Note: the PDK is modified. The flow below ran on IHP SG13G2 with a modified .lib file, in which the cells' delays, pin capacitances and power were randomly rescaled. The results are therefore not those of the original IHP SG13G2. The other PDK files (.lef, .gds, wire RC) are unchanged.

[src/rtl/mem_stream_reader_pkg.sv]
// Shared types and default parameters for the memory stream reader.
package mem_stream_reader_pkg;

    localparam int unsigned DefaultAddrW     = 16;
    localparam int unsigned DefaultDataW     = 8;
    localparam int unsigned DefaultLastAddr  = 35000;
    localparam int unsigned DefaultFifoDepth = 4;

    // Read sequencer states: waiting, issuing reads, emptying the buffer.
    typedef enum logic [1:0] {
        StIdle,
        StRead,
        StDrain
    } state_e;

endpackage

[src/rtl/sync_fifo.sv]
// Small synchronous FIFO with a head output taken straight from storage.
// The head is selected by the registered read pointer, so it never depends
// combinationally on push or pop. Push into a full FIFO is accepted only
// together with a pop in the same cycle.
module sync_fifo #(
    parameter int unsigned Width = 9,
    parameter int unsigned Depth = 4
) (
    input  logic                     clk,
    input  logic                     reset,
    input  logic                     push,
    input  logic [Width-1:0]         wdata,
    input  logic                     pop,
    output logic [Width-1:0]         rdata,
    output logic                     full,
    output logic                     empty,
    output logic [$clog2(Depth):0]   count
);

    localparam int unsigned PtrW = $clog2(Depth);
    localparam int unsigned CntW = PtrW + 1;

    logic [Width-1:0] mem_q [Depth];
    logic [PtrW-1:0]  wr_ptr_q;
    logic [PtrW-1:0]  rd_ptr_q;
    logic [CntW-1:0]  count_q;
    logic             do_push;
    logic             do_pop;

    assign full    = (count_q == CntW'(Depth));
    assign empty   = (count_q == '0);
    assign count   = count_q;
    assign rdata   = mem_q[rd_ptr_q];
    assign do_pop  = pop && !empty;
    assign do_push = push && (!full || do_pop);

    // Storage, pointers and occupancy; reset also clears the storage so the
    // head reads as zero after a flush.
    always_ff @(posedge clk) begin
        if (reset) begin
            for (int unsigned i = 0; i < Depth; i++) begin
                mem_q[i] <= '0;
            end
            wr_ptr_q <= '0;
            rd_ptr_q <= '0;
            count_q  <= '0;
        end else begin
            if (do_push) begin
                mem_q[wr_ptr_q] <= wdata;
                wr_ptr_q        <= wr_ptr_q + PtrW'(1);
            end
            if (do_pop) begin
                rd_ptr_q <= rd_ptr_q + PtrW'(1);
            end
            count_q <= count_q + CntW'(do_push) - CntW'(do_pop);
        end
    end

endmodule

[src/rtl/mem_stream_reader.sv]
// Memory stream reader: walks addresses 0..LAST_ADDR on a start pulse, reads
// a one-cycle-latency RAM, buffers words in sync_fifo and streams them out on
// valid/ready. Reads are issued only while buffer space is guaranteed, so a
// stalled consumer never causes a dropped word.
// Optional feature macro: MEM_STREAM_READER_CHECKSUM_EN (16-bit running sum
// of accepted words; checksum is tied to zero when undefined).
module mem_stream_reader
    import mem_stream_reader_pkg::*;
#(
    parameter int unsigned ADDR_W     = DefaultAddrW,
    parameter int unsigned DATA_W     = DefaultDataW,
    parameter int unsigned LAST_ADDR  = DefaultLastAddr,
    parameter int unsigned FIFO_DEPTH = DefaultFifoDepth
) (
    input  logic              clk,
    input  logic              reset,
    input  logic              start,
    output logic              busy,
    output logic              mem_rd_en,
    output logic [ADDR_W-1:0] mem_addr,
    input  logic [DATA_W-1:0] mem_rdata,
    output logic [DATA_W-1:0] out_data,
    output logic              out_valid,
    input  logic              out_ready,
    output logic              out_last,
    output logic              done,
    output logic [15:0]       checksum
);

    localparam int unsigned CntW = $clog2(FIFO_DEPTH) + 1;

    state_e              state_q, state_d;
    logic [ADDR_W-1:0]   addr_q, addr_d;
    logic                inflight_q;
    logic                inflight_last_q;
    logic                start_accept;
    logic                is_last_addr;
    logic                credit_ok;
    logic                fifo_full;
    logic                fifo_empty;
    logic [CntW-1:0]     fifo_count;
    logic [DATA_W:0]     fifo_head;
    logic                pop;

    assign start_accept = (state_q == StIdle) && start;
    assign is_last_addr = (addr_q == ADDR_W'(LAST_ADDR));
    // Words already buffered plus the one possibly on the RAM bus must fit.
    assign credit_ok    = !fifo_full &&
                          (({1'b0, fifo_count} + {{CntW{1'b0}}, inflight_q}) <
                           (CntW + 1)'(FIFO_DEPTH));

    assign mem_addr  = addr_q;
    assign out_valid = !fifo_empty;
    assign out_data  = fifo_head[DATA_W-1:0];
    assign out_last  = fifo_head[DATA_W];
    assign pop       = out_valid && out_ready;
    assign busy      = (state_q != StIdle) && !done;

    // Next-state, read strobe, address advance and completion pulse.
    always_comb begin
        state_d   = state_q;
        addr_d    = addr_q;
        mem_rd_en = 1'b0;
        done      = 1'b0;
        unique case (state_q)
            StIdle: begin
                if (start_accept) begin
                    state_d = StRead;
                end
            end
            StRead: begin
                mem_rd_en = credit_ok;
                if (credit_ok) begin
                    addr_d = is_last_addr ? '0 : addr_q + ADDR_W'(1);
                    if (is_last_addr) begin
                        state_d = StDrain;
                    end
                end
            end
            StDrain: begin
                if (fifo_empty && !inflight_q) begin
                    state_d = StIdle;
                    done    = 1'b1;
                end
            end
            default: state_d = StIdle;
        endcase
    end

    // State, address and read-in-flight tracking; reset drops any pending read.
    always_ff @(posedge clk) begin
        if (reset) begin
            state_q         <= StIdle;
            addr_q          <= '0;
            inflight_q      <= 1'b0;
            inflight_last_q <= 1'b0;
        end else begin
            state_q         <= state_d;
            addr_q          <= addr_d;
            inflight_q      <= mem_rd_en;
            inflight_last_q <= mem_rd_en && is_last_addr;
        end
    end

    sync_fifo #(
        .Width (DATA_W + 1),
        .Depth (FIFO_DEPTH)
    ) u_fifo (
        .clk   (clk),
        .reset (reset),
        .push  (inflight_q),
        .wdata ({inflight_last_q, mem_rdata}),
        .pop   (pop),
        .rdata (fifo_head),
        .full  (fifo_full),
        .empty (fifo_empty),
        .count (fifo_count)
    );

`ifdef MEM_STREAM_READER_CHECKSUM_EN
    logic [15:0] checksum_q;

    // Running sum of accepted words; cleared when a new pass begins.
    always_ff @(posedge clk) begin
        if (reset || start_accept) begin
            checksum_q <= '0;
        end else if (pop) begin
            checksum_q <= checksum_q + 16'(out_data);
        end
    end

    assign checksum = checksum_q;
`else
    assign checksum = '0;
`endif

endmodule

[config.mk]
export PLATFORM = ihp-sg13g2
export DESIGN_NAME = mem_stream_reader
export DESIGN_NICKNAME = d
export VERILOG_FILES = /design/src/rtl/mem_stream_reader_pkg.sv /design/src/rtl/sync_fifo.sv /design/src/rtl/mem_stream_reader.sv
export SDC_FILE = /design/constraint.sdc
export NUM_CORES = 1
export LEC_CHECK = 0
export BUFFER_PORTS_ARGS = -buffer_cell sg13g2_buf_2
export CAP_MARGIN = 20
export CORE_MARGIN = 35
export CORE_UTILIZATION = 52
export CTS_BUF_LIST = sg13g2_buf_8 sg13g2_buf_16
export DETAILED_ROUTE_END_ITERATION = 16
export LIB_FILES = /design/modified/sg13g2_stdcell_typ_1p20V_25C.lib
export PLACE_DENSITY_LB_ADDON = 0.12
export SYNTH_ARGS = -nofsm -noshare
export SYNTH_HDL_FRONTEND = slang
export SYNTH_HIERARCHICAL = 1
export SYNTH_SLANG_ARGS = --single-unit
[constraint.sdc]
create_clock -name clk -period 1.4 [get_ports clk]
set_clock_uncertainty 0.2 [all_clocks]
set_input_delay 0.21 -clock clk [delete_from_list [all_inputs] [get_ports clk]]
set_output_delay 0.21 -clock clk [all_outputs]
set_load 0.1 [all_outputs]
[ihp-sg13g2_excerpts/config.mk]
# Excerpt of ihp-sg13g2/config.mk
# A value set with ?= is a default, which the design's own settings replace.
export DONT_USE_CELLS += \
sg13g2_lgcp_1 \
sg13g2_sighold \
sg13g2_slgcp_1 \
sg13g2_dfrbp_2
export CORE_MARGIN ?= 17.5
export PLACE_DENSITY ?= 0.65
export MIN_ROUTING_LAYER    ?= Metal2
export MAX_ROUTING_LAYER    ?= Metal5
[ihp-sg13g2_excerpts/tech.lef]
# Excerpt of ihp-sg13g2/lef/sg13g2_tech.lef
LAYER Metal1
  TYPE ROUTING ;
  DIRECTION HORIZONTAL ;
  PITCH 0.42 ;
  WIDTH 0.16 ;
END Metal1
LAYER Metal2
  TYPE ROUTING ;
  DIRECTION VERTICAL ;
  PITCH 0.48 ;
  WIDTH 0.20 ;
END Metal2
LAYER Metal3
  TYPE ROUTING ;
  DIRECTION HORIZONTAL ;
  PITCH 0.42 ;
  WIDTH 0.20 ;
END Metal3
LAYER Metal4
  TYPE ROUTING ;
  DIRECTION VERTICAL ;
  PITCH 0.48 ;
  WIDTH 0.20 ;
END Metal4
LAYER Metal5
  TYPE ROUTING ;
  DIRECTION HORIZONTAL ;
  PITCH 0.42 ;
  WIDTH 0.20 ;
END Metal5
# Excerpt of ihp-sg13g2/lef/sg13g2_stdcell.lef
SITE CoreSite
  CLASS CORE ;
  SIZE 0.48 BY 3.78 ;
END CoreSite
[ihp-sg13g2_excerpts/setRC.tcl]
# Excerpt of ihp-sg13g2/setRC.tcl
# Resistance in kohm and capacitance in pF, per um of wire. Final timing uses extracted values instead.
set_layer_rc -layer Metal2 -resistance 2.53519E-03 -capacitance 1.69121E-04
set_layer_rc -layer Metal3 -resistance 1.54329E-03 -capacitance 1.82832E-04
set_layer_rc -layer Metal4 -resistance 6.31424E-04 -capacitance 1.66454E-04
set_layer_rc -layer Metal5 -resistance 6.84051E-04 -capacitance 8.57431E-05
set_wire_rc -signal -resistance 2.07259E-03 -capacitance 1.73072E-04
set_wire_rc -clock -resistance 2.48603E-03 -capacitance 1.44812E-04
[ihp-sg13g2_excerpts/modified/cells.lib]
/* Modified .lib (not the original IHP SG13G2 values) */
/* An excerpt, not the whole library; the values are the modified ones that the flow read. Cells:
   for some kinds of gate, the type with the most total area after synthesis of run 1. It also
   covers part of the worst setup path after layout of run 1. Some of that path's arcs have their
   delay table, with only the index points near the path's slews and loads. Of an arc's conditions,
   only those that set its delay on the path are kept. The other tables are samples, cut to their
   first index points. Other cells, attributes and tables are omitted. */
/* /design/modified/sg13g2_stdcell_typ_1p20V_25C.lib (modified) */
library (sg13g2_stdcell_typ_1p20V_25C) {
  delay_model : table_lookup;
  capacitive_load_unit (1,pf);
  leakage_power_unit : "1pW";
  time_unit : "1ns";
  voltage_unit : "1V";
  nom_voltage : 1.2;
  power_lut_template (POWER_7x7ds1) {
    variable_1 : input_transition_time;
    variable_2 : total_output_net_capacitance;
  }
  lu_table_template (TIMING_DELAY_7x7ds1) {
    variable_1 : input_net_transition;
    variable_2 : total_output_net_capacitance;
  }
  power_lut_template (passive_POWER_7x1ds1) {
    variable_1 : input_transition_time;
  }
  cell (sg13g2_a21o_1) {
    area : 12.7008;
    pin (X) {
      direction : "output";
      function : "((A1*A2)+B1)";
      timing () {
        related_pin : "A1";
        timing_sense : positive_unate;
        timing_type : combinational;
        when : "!B1";
        cell_fall (TIMING_DELAY_7x7ds1) {
          index_1 ("0.0186, 0.0966");
          index_2 ("0.001, 0.0234, 0.039");
          values ( \
            "0.0892704, 0.151, 0.185638", \
            "0.118257, 0.180643, 0.215452" \
          );
        }
      }
    }
    pin (A1) {
      direction : "input";
      capacitance : 0.00260888;
    }
    pin (A2) {
      direction : "input";
      capacitance : 0.00269505;
    }
    pin (B1) {
      direction : "input";
      capacitance : 0.00252636;
    }
  }
  cell (sg13g2_a21oi_1) {
    area : 9.072;
    cell_leakage_power : 127.069;
    pin (Y) {
      direction : "output";
      function : "!((A1*A2)+B1)";
    }
    pin (A1) {
      direction : "input";
      capacitance : 0.00289336;
    }
    pin (A2) {
      direction : "input";
      capacitance : 0.00292751;
    }
    pin (B1) {
      direction : "input";
      capacitance : 0.00276316;
    }
  }
  cell (sg13g2_and2_1) {
    area : 9.072;
    cell_leakage_power : 74.3094;
    pin (X) {
      direction : "output";
      function : "(A*B)";
      timing () {
        related_pin : "A";
        timing_sense : positive_unate;
        timing_type : combinational;
        cell_rise (TIMING_DELAY_7x7ds1) {
          index_1 ("0.0186, 0.0966");
          index_2 ("0.001, 0.0234");
          values ( \
            "0.0550269, 0.112118", \
            "0.0817444, 0.139643" \
          );
        }
      }
    }
    pin (A) {
      direction : "input";
      capacitance : 0.00236458;
    }
    pin (B) {
      direction : "input";
      capacitance : 0.00235859;
    }
  }
  cell (sg13g2_buf_1) {
    area : 7.2576;
    cell_leakage_power : 114.73;
    pin (X) {
      direction : "output";
      function : "A";
    }
    pin (A) {
      direction : "input";
      capacitance : 0.00174281;
    }
  }
  cell (sg13g2_buf_8) {
    area : 23.5872;
    pin (X) {
      direction : "output";
      function : "A";
      timing () {
        related_pin : "A";
        timing_sense : positive_unate;
        timing_type : combinational;
        cell_fall (TIMING_DELAY_7x7ds1) {
          index_1 ("0.0186, 0.0966");
          index_2 ("0.001, 0.1872");
          values ( \
            "0.0586279, 0.119583", \
            "0.0931841, 0.155264" \
          );
        }
      }
    }
    pin (A) {
      direction : "input";
      capacitance : 0.00659565;
    }
  }
  cell (sg13g2_dfrbpq_1) {
    area : 48.9888;
    cell_leakage_power : 285.889;
    pin (Q) {
      direction : "output";
      function : "IQ";
    }
    pin (CLK) {
      direction : "input";
      capacitance : 0.00238192;
      internal_power () {
        rise_power (passive_POWER_7x1ds1) {
          index_1 ("0.0186, 0.0966");
          values ( \
            "0.0109363, 0.0105539" \
          );
        }
      }
    }
    pin (D) {
      direction : "input";
      capacitance : 0.00122087;
    }
    pin (RESET_B) {
      direction : "input";
      capacitance : 0.00437453;
    }
    ff (IQ,IQN) {
      clear : "RESET_B'";
      clocked_on : "CLK";
      next_state : "D";
    }
  }
  cell (sg13g2_dfrbpq_2) {
    area : 50.8032;
    pin (Q) {
      direction : "output";
      function : "IQ";
      timing () {
        related_pin : "CLK";
        timing_sense : non_unate;
        timing_type : rising_edge;
        cell_fall (TIMING_DELAY_7x7ds1) {
          index_1 ("0.0186, 0.0966");
          index_2 ("0.001, 0.0468, 0.078");
          values ( \
            "0.141777, 0.194794, 0.224594", \
            "0.173717, 0.226673, 0.256505" \
          );
        }
      }
    }
    pin (CLK) {
      direction : "input";
      capacitance : 0.00238999;
    }
    pin (D) {
      direction : "input";
      capacitance : 0.00122402;
    }
    pin (RESET_B) {
      direction : "input";
      capacitance : 0.00441242;
    }
    ff (IQ,IQN) {
      clear : "RESET_B'";
      clocked_on : "CLK";
      next_state : "D";
    }
  }
  cell (sg13g2_inv_1) {
    area : 5.4432;
    cell_leakage_power : 53.5527;
    pin (Y) {
      direction : "output";
      function : "!(A)";
      timing () {
        related_pin : "A";
        timing_sense : negative_unate;
        timing_type : combinational;
        cell_rise (TIMING_DELAY_7x7ds1) {
          index_1 ("0.0186, 0.0966");
          index_2 ("0.001, 0.0234, 0.039");
          values ( \
            "0.0154235, 0.0636727, 0.0961028", \
            "0.0298751, 0.0955342, 0.129256" \
          );
        }
      }
    }
    pin (A) {
      direction : "input";
      capacitance : 0.00298215;
    }
  }
  cell (sg13g2_mux4_1) {
    area : 38.1024;
    cell_leakage_power : 339.432;
    pin (X) {
      direction : "output";
      function : "(A0*(!S0*!S1))+(A1*(S0*!S1))+(A2*(!S0*S1))+(A3*(S0*S1))";
      timing () {
        related_pin : "A0";
        timing_sense : positive_unate;
        timing_type : combinational;
        cell_rise (TIMING_DELAY_7x7ds1) {
          index_1 ("0.0186, 0.0966, 0.174");
          index_2 ("0.001, 0.0234");
          values ( \
            "0.152617, 0.241064", \
            "0.189195, 0.277792", \
            "0.219783, 0.309432" \
          );
        }
      }
      internal_power () {
        related_pin : "S1";
        rise_power (POWER_7x7ds1) {
          index_1 ("0.0186, 0.0966");
          index_2 ("0.001, 0.0234");
          values ( \
            "0.00513116, 0.00533761", \
            "0.00533361, 0.00558367" \
          );
        }
      }
    }
    pin (A0) {
      direction : "input";
      capacitance : 0.00194768;
    }
    pin (A1) {
      direction : "input";
      capacitance : 0.00193182;
    }
    pin (A2) {
      direction : "input";
      capacitance : 0.00194674;
    }
    pin (A3) {
      direction : "input";
      capacitance : 0.00198997;
    }
    pin (S0) {
      direction : "input";
      capacitance : 0.00577415;
    }
    pin (S1) {
      direction : "input";
      capacitance : 0.00351263;
    }
  }
  cell (sg13g2_nand2_1) {
    area : 7.2576;
    cell_leakage_power : 77.1833;
    pin (Y) {
      direction : "output";
      function : "!(A*B)";
      internal_power () {
        related_pin : "B";
        rise_power (POWER_7x7ds1) {
          index_1 ("0.0186, 0.0966");
          index_2 ("0.001, 0.0234");
          values ( \
            "0.00140025, 0.00150616", \
            "0.00129074, 0.00140844" \
          );
        }
      }
    }
    pin (A) {
      direction : "input";
      capacitance : 0.00210673;
    }
    pin (B) {
      direction : "input";
      capacitance : 0.00217403;
    }
  }
  cell (sg13g2_nand2b_1) {
    area : 9.072;
    pin (Y) {
      direction : "output";
      function : "!(!A_N*B)";
      timing () {
        related_pin : "B";
        timing_sense : negative_unate;
        timing_type : combinational;
        cell_fall (TIMING_DELAY_7x7ds1) {
          index_1 ("0.0186, 0.0966, 0.174");
          index_2 ("0.001, 0.0234");
          values ( \
            "0.0439123, 0.153707", \
            "0.0709562, 0.194841", \
            "0.087494, 0.230644" \
          );
        }
      }
    }
    pin (A_N) {
      direction : "input";
      capacitance : 0.00163679;
    }
    pin (B) {
      direction : "input";
      capacitance : 0.00220852;
    }
  }
  cell (sg13g2_nor2b_1) {
    area : 9.072;
    cell_leakage_power : 95.0883;
    pin (Y) {
      direction : "output";
      function : "!(A+!B_N)";
    }
    pin (A) {
      direction : "input";
      capacitance : 0.00230955;
    }
    pin (B_N) {
      direction : "input";
      capacitance : 0.00179008;
    }
  }
  cell (sg13g2_nor3_2) {
    area : 16.3296;
    pin (Y) {
      direction : "output";
      function : "!(A+B+C)";
      timing () {
        related_pin : "A";
        timing_sense : negative_unate;
        timing_type : combinational;
        cell_rise (TIMING_DELAY_7x7ds1) {
          index_1 ("0.0186, 0.0966");
          index_2 ("0.001, 0.0468");
          values ( \
            "0.064933, 0.255297", \
            "0.0882481, 0.28074" \
          );
        }
      }
    }
    pin (A) {
      direction : "input";
      capacitance : 0.00455016;
    }
    pin (B) {
      direction : "input";
      capacitance : 0.00454392;
    }
    pin (C) {
      direction : "input";
      capacitance : 0.00440176;
    }
  }
  cell (sg13g2_o21ai_1) {
    area : 9.072;
    cell_leakage_power : 135.505;
    pin (Y) {
      direction : "output";
      function : "!((A1+A2)*B1)";
      timing () {
        related_pin : "A1";
        timing_sense : negative_unate;
        timing_type : combinational;
        cell_rise (TIMING_DELAY_7x7ds1) {
          index_1 ("0.0186, 0.0966, 0.174");
          index_2 ("0.001, 0.0234, 0.039");
          values ( \
            "0.0802098, 0.268352, 0.397181", \
            "0.114418, 0.307238, 0.436406", \
            "0.136661, 0.340518, 0.470159" \
          );
        }
      }
    }
    pin (A1) {
      direction : "input";
      capacitance : 0.00343898;
    }
    pin (A2) {
      direction : "input";
      capacitance : 0.00340741;
    }
    pin (B1) {
      direction : "input";
      capacitance : 0.00327382;
    }
  }
  cell (sg13g2_or2_1) {
    area : 9.072;
    cell_leakage_power : 59.7454;
    pin (X) {
      direction : "output";
      function : "(A+B)";
      timing () {
        related_pin : "A";
        timing_sense : positive_unate;
        timing_type : combinational;
        cell_rise (TIMING_DELAY_7x7ds1) {
          index_1 ("0.0186, 0.0966, 0.174");
          index_2 ("0.001, 0.0234, 0.039");
          values ( \
            "0.0535484, 0.116224, 0.157485", \
            "0.0888539, 0.152027, 0.193338", \
            "0.111622, 0.175621, 0.216894" \
          );
        }
      }
    }
    pin (A) {
      direction : "input";
      capacitance : 0.00232062;
    }
    pin (B) {
      direction : "input";
      capacitance : 0.00215929;
    }
  }
  cell (sg13g2_tiehi) {
    area : 7.2576;
    cell_leakage_power : 39.4849;
    pin (L_HI) {
      direction : "output";
      function : "1";
    }
  }
  cell (sg13g2_xnor2_1) {
    area : 14.5152;
    cell_leakage_power : 175.29;
    pin (Y) {
      direction : "output";
      function : "!(A^B)";
      timing () {
        related_pin : "A";
        timing_sense : non_unate;
        timing_type : combinational;
        cell_rise (TIMING_DELAY_7x7ds1) {
          index_1 ("0.0186, 0.0966");
          index_2 ("0.001, 0.0234, 0.039");
          values ( \
            "0.0407971, 0.139811, 0.20726", \
            "0.0614534, 0.163937, 0.231659" \
          );
        }
      }
    }
    pin (A) {
      direction : "input";
      capacitance : 0.00466609;
    }
    pin (B) {
      direction : "input";
      capacitance : 0.0042233;
    }
  }
}
Results with the modified .lib:
# == Yosys cells after proc, flatten, opt, wreduce, memory -nomap -nowiden ==
# Memory sizes are Yosys's and may differ from the RTL's. A register that Yosys moved wholly into a read port is not among the register bits.
# Index checks and enable logic that the tools add are counted.
# W data, S select, Z words.
# totals
mem_count,1
mem_bits_rw,36
ff_bits,27
in_bits,12
word_cells,61
# classes
n_eq_ne,8
reduce_logical,19
order_cmp,1
add_sub_neg,6
n_mux,19
# memory_table
name,words,width,rd,rd_clocked_by_memory_dff,wr,line,source
u_fifo.mem_q,4,9,1,1,4,sync_fifo.sv:23,logic [Width-1:0] mem_q [Depth];
# ops
operator,count
$add A16 B1 Y16 const B,1
$eq A16 B16 Y1 const B,1
$mux W16,1
$mux W2,7
$mux W1,9
$mux W9,1
$reduce_or A9 Y1,1
$logic_and A1 B1 Y1,8
$ne A2 B2 Y1 const B,4
$pmux W2 S3,1
$add A2 B1 Y2 const B,2
$add A3 B1 Y4,1
$logic_not A1 Y1,4
$lt A4 B3 Y1 const B,1
$reduce_and A4 Y1,1
$add A3 B1 Y3,1
$eq A3 B3 Y1 const B,1
$logic_not A3 Y1,1
$sub A3 B1 Y3,1
$eq A2 B1 Y1 const B,1
$eq A2 B2 Y1 const B,1
$logic_not A2 Y1,1
$reduce_and A2 Y1,1
$reduce_bool A2 Y1,1
$logic_or A1 B1 Y1,1

# == Longest topological paths before layout ==
# Gate-level depths: netlist of run 1.
# depth
word_depth,11
mapped_depth,9
mapped_depth_nobuf,7

# == Cells and area by module ==
# Netlist of run 1, hierarchy kept.
# by_module_without_submodules
mod,cells_each,area_each_um2,n_inst,seq_area_each_um2
sync_fifo,232,4280.2,1,2204.5
mem_stream_reader,131,2033.9,1,979.8

# == Worst setup path before layout of run 1 ==
# No wires, ideal clock.
# synth_timing
path_kind,register -> output
startpoint,register u_fifo.count_q[2] (netlist: u_fifo/count[2])
endpoint,output port done
stages_incl_launch_ff,5
path_buffers,1
arrival_time_ps,1382
setup_slack_ps,-392
path_cell_list,dfrbpq_1 > buf_4 > nor3_1 > nand2b_1 > nor3_1
# synth_between
elab_chain_cells,4
# synth_rtl
element,line,source
"start, declared",sync_fifo.sv:26,logic [CntW-1:0] count_q;
"start signal, assigned",sync_fifo.sv:55,count_q <= count_q + CntW'(do_push) - CntW'(do_pop);
$logic_not A3 Y1,sync_fifo.sv:31,assign empty = (count_q == '0);
named net fifo_empty,mem_stream_reader.sv:40,logic fifo_empty;
$logic_and A1 B1 Y1,mem_stream_reader.sv:81,if (fifo_empty && !inflight_q) begin
$mux W1,mem_stream_reader.sv:81,
$mux W1,mem_stream_reader.sv:65,unique case (state_q)
"end, declared",mem_stream_reader.sv:26,"output logic done,"
# The timed path passes the listed nets, and every way through them passes these cells.

# == Final worst setup path of run 1 ==
# layout_timing
startpoint,register u_fifo.count_q[1] (netlist: u_fifo/count[1])
endpoint,output port busy
# layout_between
elab_chain_cells,6
# layout_rtl
element,line,source
$logic_not A3 Y1,sync_fifo.sv:31,
named net fifo_empty,mem_stream_reader.sv:40,
$logic_and A1 B1 Y1,mem_stream_reader.sv:81,
$mux W1,mem_stream_reader.sv:81,
$mux W1,mem_stream_reader.sv:65,
$logic_not A1 Y1,mem_stream_reader.sv:57,assign busy = (state_q != StIdle) && !done;
$logic_and A1 B1 Y1,mem_stream_reader.sv:57,
"end, declared",mem_stream_reader.sv:18,"output logic busy,"
# The timed path passes the listed nets, and every way through them passes these cells.

# == Use of the excerpt's cells after synthesis of run 1 ==
# synth_cell_usage
cell,count,area_um2
dfrbpq_1,65,3184.3
nand2_1,66,479.0
mux4_1,9,342.9
a21oi_1,35,317.5
nor2b_1,26,235.9
buf_1,22,159.7
xnor2_1,10,145.2
a21o_1,6,76.2
buf_8,3,70.8
o21ai_1,6,54.4
inv_1,8,43.5
and2_1,4,36.3
nand2b_1,4,36.3
or2_1,3,27.2
tiehi,2,14.5
other types (21),94,1090.5
all cells,363,6314.1

# == Worst setup path after layout of run 1, arc by arc ==
# With extracted wires. A load is pins plus wire; the timer also models wire resistance, so a delay can differ from the table's value at that load.
# layout_path_start
path_kind,register -> output
launch_clk_at_ns,0.2361
# layout_arcs
cell,pins,edges,input_wire_delay_ns,input_transition_ns,fanout,load_cap_pF,arc_delay_ns
dfrbpq_2,CLK to Q,rise to fall,0.0000,0.0228,3,0.0213,0.1668
nor3_2,A to Y,fall to rise,0.0002,0.0384,2,0.0058,0.0908
buf_2,A to X,rise to rise,0.0000,0.0694,3,0.0168,0.0975
nand2b_1,B to Y,rise to fall,0.0002,0.0426,3,0.0115,0.1058
a21o_1,A1 to X,fall to fall,0.0001,0.0918,1,0.0072,0.1337
buf_8,A to X,fall to fall,0.0000,0.0377,1,0.1045,0.0996
# layout_capture
arrival_time_ns,0.9331
required_ns,0.9900
setup_slack_ns,0.0569

Results with the modified .lib:
==> results of run 1 <==
timing repair:
action,CTS,global route
resized for setup,16,17
setup buffers,0,4
endpoints found under the setup margin,11,12
endpoints found under the hold margin,25,0
pin swaps,1,7
hold buffers,9,0
cells by family (layout without fill, tap and decap cells):
family,after synthesis,after routing,synth area share [%]
compound gates,47,47,7.10
xor+xnor,18,18,4.14
buf+inv,43,136,6.78
flops,65,65,50.4
mux,20,20,8.59
other cells,3,81,0.345
simple gates,167,167,22.6
stage by stage:
step,TNS [ps],setup slack [ps]
after floorplan,0,1.27
after detailed placement,0,26.7
final,0,56.9
after global placement,0,60.2
after CTS,0,5.95
after global routing,-49.4,-19.9
synth_stat cells (all sizes together):
library cell and instances:
nor2b 27, and2 4, inv 8, mux4 9, nand3b 2, a21o 6
buf 34, nand4 7, and3 1, nor3 5, or2 3, xor2 8
or3 2, nor4 6, tiehi 2, xnor2 10, a21oi 35, and4 3
nand2b 5, nand2 66, dfrbpq 65, tielo 1, nand3 8, o21ai 6
nor2 28, dlygate4sd2 1, mux2 11
flip-flops by register name (all words and copies together) (netlist names), named ones only:
name             flops
mem_addr            16
inflight_last_q      1
u_fifo/wr_ptr_q      2
u_fifo/count         3
u_fifo/rd_ptr_q      2
state_q              2
inflight_q           1
u_fifo/mem_q        36
layout make-up:
| type | count | area (um^2) |
|---|---|---|
| Tie cell | 81 | 588 |
| Inverter | 8 | 49.0 |
| Multi-Input combinational cell | 252 | 2700 |
| Clock buffer | 17 | 749 |
| Fill cell | 521 | 3240 |
| Timing Repair Buffer | 96 | 1020 |
| Clock inverter | 15 | 81.6 |
| Sequential cell | 65 | 3200 |
layer usage:
layer / vias to the layer above / wire length [um] / part of all wire [%]
Metal2: 1260 / 7150 / 57
Metal4: 0 / 262 / 2.1
Metal1: 1514 / - / -
Metal5: - / 0 / 0
Metal3: 51 / 5210 / 41
how the worst max path moves through the flow:
stage / to / slack (ps) / start
after floorplan: mem_addr[0] / 1 / mem_addr[12]
after global routing: mem_rd_en / -20 / u_fifo/count[1]
after CTS: mem_rd_en / 6 / u_fifo/count[0]
after global placement: u_fifo/mem_q[2][6] / 60 / out_ready
after detailed placement: u_fifo/mem_q[3][7] / 30 / out_ready
final: busy / 60 / u_fifo/count[1]
report_power, final:
part | switching [uW] | internal (uW)
combinational | 241 | 79.4
sequential | 13.4 | 2530
clock | 594 | 1440
total | 848 | 4050
worst max-delay path, delay by kind of cell (launching register included):
kind / cells / cell delay (ps)
simple gates: 2 / 200
buf+inv: 2 / 200
compound gates: 1 / 130
flops: 1 / 170
==> impl_metrics.json, run 1 <==
{
  "clock_buffer_count_from_cts": 17,
  "failed_checks": "max-fanout violations",
  "cp.arrival_ps": 930,
  "synth_top_cell_by_area": "sg13g2_dfrbpq_1",
  "top_usage_layer": "Metal2",
  "number_of_port_buffers": 40,
  "yosys_warnings": 4,
  "cp-end-kind": "output port",
  "worst_r2r_path_depth": 8,
  "first_global_vias": 2907,
  "post_route_cells_drive_above_1_share_pct": 15.9,
  "clockRootBuffer": "sg13g2_buf_8",
  "timing.critical_path.required_ps": 990,
  "rows": 28,
  "grt_use_metal4_pct": 0.0923,
  "numClockSinks": 65,
  "hold_depth": 2,
  "end_of_the_worst_register_to_register_path": "u_fifo/mem_q[2][5]",
  "placedCellCount": 489,
  "commonest_non_fill_non_tap_cell_in_the_layout": "sg13g2_nand2_1",
  "drt-wirelength-per-cell_um": 23.6,
  "drcViolationCount": 0,
  "max-slew-margin-rel_pct": 91.7,
  "finish.cell_count_without_fillers": 534,
  "cts_tree": "done",
  "hold_slack_ps": 55.5,
  "hp-class": "reg -> reg",
  "layout.core_utilization_pct": 72.1,
  "die_h_um": 180,
  "vias": 2825,
  "drtIter0Drc": 91,
  "max_freq_mhz": 745,
  "critical_path_class": "reg -> out",
  "power_leakage_uw": 0.196,
  "period_share_pct": 95.9,
  "die_area_um2": 32500,
  "pin_count": 57,
  "start_util_pct": 54.3,
  "track_usage_pct": 5.25,
  "clk_path_buf_depth": 2,
  "max_capacitance_violation_count": 0,
  "area_growth_syn_to_layout_pct": 32.9,
  "crit-reg2reg-launch": "u_fifo/count[1]",
  "synth_seq_area_share_pct": 50.4,
  "pre_antenna_drt_iters": 4,
  "min-delay-start": "u_fifo/rd_ptr_q[1]",
  "dp_hpwl_um": 9810,
  "avgViaCountPerCell": 5.29,
  "fin_total_pwr_uw": 4900,
  "cpMaxStageDelayCell": "sg13g2_dfrbpq_2",
  "synthDistinctLibCells": 36,
  "status": "finished with violations",
  "synth_area_per_cell_um2": 17.4,
  "syn-instance-count": 363,
  "antenna_diode_count": 0,
  "p_per_area_nw_per_um2": 584,
  "final_slew_viol_count": 0,
  "cell_by_cell_listing_of_the_critical_path": "nor3_2 -> buf_2 -> nand2b_1 -> a21o_1 -> buf_8",
  "layout.nets": 533,
  "synth_area_leaders": "sg13g2_dfrbpq_1 50%, sg13g2_nand2_1 7.6%, sg13g2_mux4_1 5.4%, sg13g2_a21oi_1 5.0%, sg13g2_nor2b_1 3.7%",
  "grt_overflow": 0,
  "timing_worst_slew_pin_value_ps": 209,
  "post_dp_cell_area_um2": 7200,
  "cp_max_fo": 3,
  "use_metal2_pct": 13.2,
  "h-tree-depth": 4,
  "yosys.area.top_type_share_pct": 50.4,
  "placer_congestion_estimate": 0.512,
  "n_tap_cell": 0,
  "endpoints_failing_setup": 0,
  "die_w_um": 180,
  "clkSlewWorstSetupHoldPaths_ps": 20,
  "grt_use_metal3_pct": 8.21,
  "timing.critical_path.from_type": "register",
  "finalHoldViolCount": 0,
  "final.min_clock_period_ps": 1340,
  "ant_nets": 0,
  "netlist_area_um2": 6310,
  "antenna_found_initial": 0,
  "r2r_setup_slack_ps": 70,
  "clkLatencyLatePin_ps": 240,
  "vdd_ir_drop_max_uv": 5830,
  "grt_pass1_wl_um": 19400,
  "grt_start_max_net_pins": 17,
  "design.core.area_um2": 11600,
  "final_cell_area_um2": 8390,
  "cpPeakStageDelay_ps": 170,
  "synth-seq-cells": 65,
  "grt_setup_unrepaired": "yes",
  "fanout_violations": 1,
  "layout.cells.most_common_list": "66 x sg13g2_nand2_1, 65 x sg13g2_tiehi, 58 x sg13g2_dfrbpq_1",
  "drt-total-wl_um": 12600
}
Power figures use the tool's default switching activity.
==> run 2, diff against run 1 <==
--- a/config.mk
+++ b/config.mk
@@ -7,7 +7,7 @@
 export LEC_CHECK = 0
 export BUFFER_PORTS_ARGS = -buffer_cell sg13g2_buf_2
 export CAP_MARGIN = 20
-export CORE_MARGIN = 35
+export CORE_MARGIN = 24
 export CORE_UTILIZATION = 52
 export CTS_BUF_LIST = sg13g2_buf_8 sg13g2_buf_16
 export DETAILED_ROUTE_END_ITERATION = 16
Results with the modified .lib:
==> run 2 against run 1 <==
The run still ends with max-fanout violations unresolved; via count rose by 2.3%; clock-buffer cell count unchanged; register-to-register slack worse by 20 ps; maximum frequency fell by 3.5%; utilization up 1.1 points.
==> impl_metrics.json, run 2 (synthesized netlist as in run 1, its figures left out) <==
{
  "h-tree-depth": 4,
  "failed_checks": "max-fanout violations",
  "layout.nets": 540,
  "layout.cells.most_common_list": "65 x sg13g2_nand2_1, 65 x sg13g2_tiehi, 58 x sg13g2_dfrbpq_1",
  "cp_max_fo": 4,
  "number_of_port_buffers": 40,
  "max-slew-margin-rel_pct": 91.7,
  "placer_congestion_estimate": 0.526,
  "period_share_pct": 99.4,
  "avgViaCountPerCell": 5.34,
  "numClockSinks": 65,
  "p_per_area_nw_per_um2": 577,
  "layout.filler_cells": 517,
  "clock_buffer_count_from_cts": 17,
  "n_tap_cell": 0,
  "area_growth_syn_to_layout_pct": 34.9,
  "cp_common_cell": "sg13g2_nor2_2",
  "dp_hpwl_um": 9130,
  "grt_setup_unrepaired": "yes",
  "timing.critical_path.from_type": "register",
  "max_freq_mhz": 718,
  "antenna_found_initial": 0,
  "antenna_diode_count": 0,
  "timing.critical_path.required_ps": 990,
  "grt_overflow": 0,
  "cp.arrival_ps": 980,
  "drcViolationCount": 0,
  "start_util_pct": 54.3,
  "grt_pass1_wl_um": 19400,
  "layout.core_utilization_pct": 73.2,
  "placedCellCount": 490,
  "hp-class": "reg -> reg",
  "design.core.area_um2": 11600,
  "clkSlewWorstSetupHoldPaths_ps": 20,
  "power_leakage_uw": 0.194,
  "vias": 2889,
  "clkLatencyLatePin_ps": 240,
  "finalHoldViolCount": 0,
  "first_global_vias": 2956,
  "grt_start_max_net_pins": 17,
  "track_usage_pct": 7.14,
  "ant_nets": 0,
  "drt-wirelength-per-cell_um": 22.5,
  "largest-register": "u_fifo/mem_q",
  "dominant_delay_contributor_by_cell_family_on_the_critical_path": "simple AND/OR/NAND/NOR gates",
  "drt-total-wl_um": 12200,
  "post_dp_cell_area_um2": 7220,
  "status": "finished with violations",
  "pre_antenna_drt_iters": 4,
  "final_cell_area_um2": 8520,
  "drtIter0Drc": 152,
  "cpMaxStageDelayCell": "sg13g2_dfrbpq_2",
  "cp-end-kind": "output port",
  "final.min_clock_period_ps": 1390,
  "vdd_ir_drop_max_uv": 5360,
  "critical_path_class": "reg -> out",
  "cell_by_cell_listing_of_the_critical_path": "nor2_2 -> and2_2 -> nor2_2 -> buf_2 -> nand4_1 -> inv_2 -> buf_16",
  "finish.cell_count_without_fillers": 541,
  "worst-path-buf-inv": 3,
  "post_route_cells_drive_above_1_share_pct": 16.8,
  "max_capacitance_violation_count": 0,
  "clk_path_buf_depth": 2,
  "die_area_um2": 25000,
  "largest_reg_flops": 36,
  "timing_worst_slew_pin_value_ps": 208,
  "endpoints_failing_setup": 0,
  "pin_count": 57,
  "die_h_um": 158,
  "final_slew_viol_count": 0,
  "cts_tree": "done",
  "fanout_violations": 1,
  "die_w_um": 158,
  "rows": 28,
  "cpPeakStageDelay_ps": 170,
  "clockRootBuffer": "sg13g2_buf_8"
}
-- run 2: area by class of cell --
type | instances | area, um^2 | share of cell area (%)
Tie cell | 81 | 588 | 6.90
Timing Repair Buffer | 103 | 1140 | 13.4
Multi-Input combinational cell | 252 | 2710 | 31.9
Clock inverter | 15 | 81.6 | 0.959
Inverter | 8 | 45.4 | 0.533
Clock buffer | 17 | 749 | 8.80
Sequential cell | 65 | 3200 | 37.5
-- run 2: stage by stage --
stage	total power, uW	worst slack [ps]	hold WS [ps]	TNS (ps)
final	4920	8.15	50.2	0
after global routing	5070	-53.9	76.2	-114
after CTS	4930	1.26	54.0	0
after detailed placement	2840	-10.2	46.4	-10.2
after global placement	2840	59.5	47.4	0
after floorplan	2800	1.27	33.8	0
-- run 2: where the power goes --
| group | switching (uW) | internal (uW) | total [uW] |
|---|---|---|---|
| Combinational | 241 | 86.7 | 328 |
| Sequential | 11.8 | 2530 | 2540 |
| Clock | 607 | 1440 | 2050 |
-- run 2: path summary, 6_finish.rpt --
| path | startpoint | slack, ps | cells past startpoint | end |
|---|---|---|---|---|
| min reg2reg | u_fifo/rd_ptr_q[1] | 50 | 2 | register |
| max reg2reg | u_fifo/count[1] | 50 | 8 | mem_addr[14] |
| max | u_fifo/count[1] | 8 | 7 | mem_rd_en |
| min | u_fifo/rd_ptr_q[1] | 50 | 2 | register |
-- run 2: repair_timing --
item,4_1_cts,5_1_grt
resized for setup,22,16
setup buffers,2,7
hold buffers,10,0
setup endpoints to repair,13,41
endpoints found under the hold margin,27,0
pin swaps,3,8
-- run 2: tightest hold or removal path: stages (launching register included) --
cell and delay [ps]:
sg13g2_dfrbpq_1 140, sg13g2_xnor2_1 50, sg13g2_nor2_1 30
-- run 2: metal layers --
| layer | vias up | wire length, um | global-route usage [%] | share of wire [%] |
|---|---|---|---|---|
| Metal1 | 1532 | - | - | - |
| Metal2 | 1285 | 6520 | 18.4 | 54 |
| Metal3 | 68 | 5350 | 10.9 | 44 |
| Metal4 | 4 | 273 | 0.0926 | 2.2 |
| Metal5 | - | 10 | 0 | 0.082 |
==> run 3, diff against run 2 <==
--- a/config.mk
+++ b/config.mk
@@ -13,6 +13,7 @@
 export DETAILED_ROUTE_END_ITERATION = 16
 export LIB_FILES = /design/modified/sg13g2_stdcell_typ_1p20V_25C.lib
 export PLACE_DENSITY_LB_ADDON = 0.12
+export SETUP_SLACK_MARGIN = 0.1
 export SYNTH_ARGS = -nofsm -noshare
 export SYNTH_HDL_FRONTEND = slang
 export SYNTH_HIERARCHICAL = 1
Results with the modified .lib:
==> run 3 against run 2 <==
The run still ends with max-fanout violations unresolved; non-clock buffer count grew 6; clock-buffer cell count is the same; die area is the same; critical endpoint is now done; critical path depth shrank 3; final cell count grew 1.1%; largest power group unchanged.
==> impl_metrics.json, run 3 (synthesized netlist as in run 1, its figures left out) <==
{
  "status": "finished with violations",
  "failed_checks": "max-fanout violations",
  "end_of_the_worst_register_to_register_path": "u_fifo/mem_q[0][4]",
  "pin_count": 57,
  "hp-class": "in -> reg",
  "max_freq_mhz": 758,
  "clk_path_buf_depth": 2,
  "drt-wirelength-per-cell_um": 22.7,
  "power_leakage_uw": 0.193,
  "crit-reg2reg-launch": "u_fifo/count[0]",
  "combined_area_of_the_multi_input_logic_cells_um2": 2770,
  "number_of_port_buffers": 40,
  "dp_hpwl_um": 9100,
  "grt_start_max_net_pins": 17,
  "timing.critical_path.required_ps": 990,
  "clkLatencyLatePin_ps": 240,
  "die_area_um2": 25000,
  "r2r_setup_slack_ps": 100,
  "drt-total-wl_um": 12400,
  "die_w_um": 158,
  "layout.filler_cells": 491,
  "clockRootBuffer": "sg13g2_buf_8",
  "timing_worst_slew_pin_value_ps": 205,
  "vias": 2869,
  "worst_r2r_path_depth": 8,
  "drcViolationCount": 0,
  "endpoints_failing_setup": 0,
  "fanout_violations": 1,
  "footprint_of_the_flip_flops_and_latches_um2": 3220,
  "antenna_diode_count": 0,
  "cp.arrival_ps": 910,
  "h-tree-depth": 4,
  "worst_slack_ps": 81.1,
  "largest_reg_flops": 36,
  "placement.setup.worst_slack_ps": 38.6,
  "min-delay-start": "reset",
  "vdd_ir_drop_max_uv": 13800,
  "grt_use_metal4_pct": 0,
  "avgViaCountPerCell": 5.24,
  "max_capacitance_violation_count": 0,
  "max-slew-margin-rel_pct": 91.8,
  "finalHoldViolCount": 0,
  "clock_buffer_count_from_cts": 17,
  "tns_ps": 0,
  "final_slew_viol_count": 0,
  "commonest_non_fill_non_tap_cell_in_the_layout": "sg13g2_tiehi",
  "drtIter0Drc": 245,
  "critical_path_class": "reg -> out",
  "holdPathEnd": "u_fifo/mem_q[1][8]",
  "p_per_area_nw_per_um2": 568,
  "pre_antenna_drt_iters": 4,
  "cp_max_fo": 7,
  "final.min_clock_period_ps": 1320,
  "grt_setup_unrepaired": "yes",
  "start_util_pct": 54.3,
  "grt_pass1_wl_um": 19300,
  "n_tap_cell": 0,
  "largest-register": "u_fifo/mem_q",
  "critPathLaunch": "inflight_q",
  "area_growth_syn_to_layout_pct": 37.4,
  "grt_overflow": 0,
  "track_usage_pct": 7.03,
  "rows": 28,
  "numClockSinks": 65,
  "post_route_cells_drive_above_1_share_pct": 21.8,
  "placer_congestion_estimate": 0.493,
  "grt_use_metal3_pct": 10.8,
  "use_metal2_pct": 18.1,
  "hold_depth": 3,
  "first_global_vias": 3019,
  "antenna_found_initial": 0,
  "layout.cells.most_common_list": "65 x sg13g2_tiehi, 64 x sg13g2_nand2_1, 45 x sg13g2_dfrbpq_1",
  "cts_tree": "done",
  "design.core.area_um2": 11600,
  "ant_nets": 0,
  "top_usage_layer": "Metal2",
  "die_h_um": 158,
  "layout.nets": 546,
  "timing.critical_path.from_type": "register",
  "clkSlewWorstSetupHoldPaths_ps": 20,
  "cp-end-kind": "output port",
  "period_share_pct": 94.2
}
-- run 3: worst max-delay path by stage --
stage | to | slack (ps) | depth (start not counted)
global route | mem_addr[14] | 10 | 8
detailed placement | mem_addr[15] | 40 | 8
finish | done | 80 | 4
floorplan | u_fifo/mem_q[0][0] | 60 | 8
CTS | busy | 20 | 5
global placement | u_fifo/mem_q[2][2] | 70 | 9
-- run 3: timing repair --
action                                  in CTS  in global routing
endpoints found under the setup margin      45                 60
hold buffers                                 9                  0
hold endpoints to repair                    25                  0
setup buffers                                6                 14
resized for setup                           35                 27
pin swaps                                    5                  4
-- run 3: worst max-delay path, cell delays in order, from the launching register on --
cell,delay (ps)
sg13g2_dfrbpq_2,170
sg13g2_buf_2,100
sg13g2_nand2b_2,160
sg13g2_nor3_2,120
sg13g2_buf_8,120
-- run 3: per-layer routing --
layer / wire length, um / share of wire, % / vias to the layer above
Metal3: 5310 / 43 / 46
Metal2: 6920 / 56 / 1287
Metal4: 179 / 1.4 / 0
Metal5: 0 / 0 / -
Metal1: - / - / 1536
-- run 3: power by group --
group / internal, uW / switching (uW) / total, uW
clock network: 1440 / 608 / 2050
logic: 91.3 / 243 / 335
registers: 2530 / 14.1 / 2540
-- run 3: cell type report --
| cell class | count | area share [%] |
|---|---|---|
| sequential | 65 | 37.1 |
| multi-input combinational | 252 | 31.9 |
| timing repair buffer | 109 | 14.0 |
| clock buffer | 17 | 8.64 |
| tie | 81 | 6.78 |
| clock inverter | 15 | 0.941 |
| inverter | 8 | 0.565 |
-- run 3: metrics by stage --
step / utilization [%] / cells / cell area, um^2 / total power [uW] / hold WS [ps]
global route: 74.5 / 547 / 8670 / 5080 / 58.2
detailed placement: 62.0 / 486 / 7210 / 2840 / 48.7
global placement: 62.0 / 486 / 7210 / 2840 / 46.2
finish: 74.5 / 547 / 8670 / 4930 / 47.7
CTS: 72.4 / 533 / 8430 / 4950 / 42.9
floorplan: - / 441 / 6930 / 2800 / 33.8
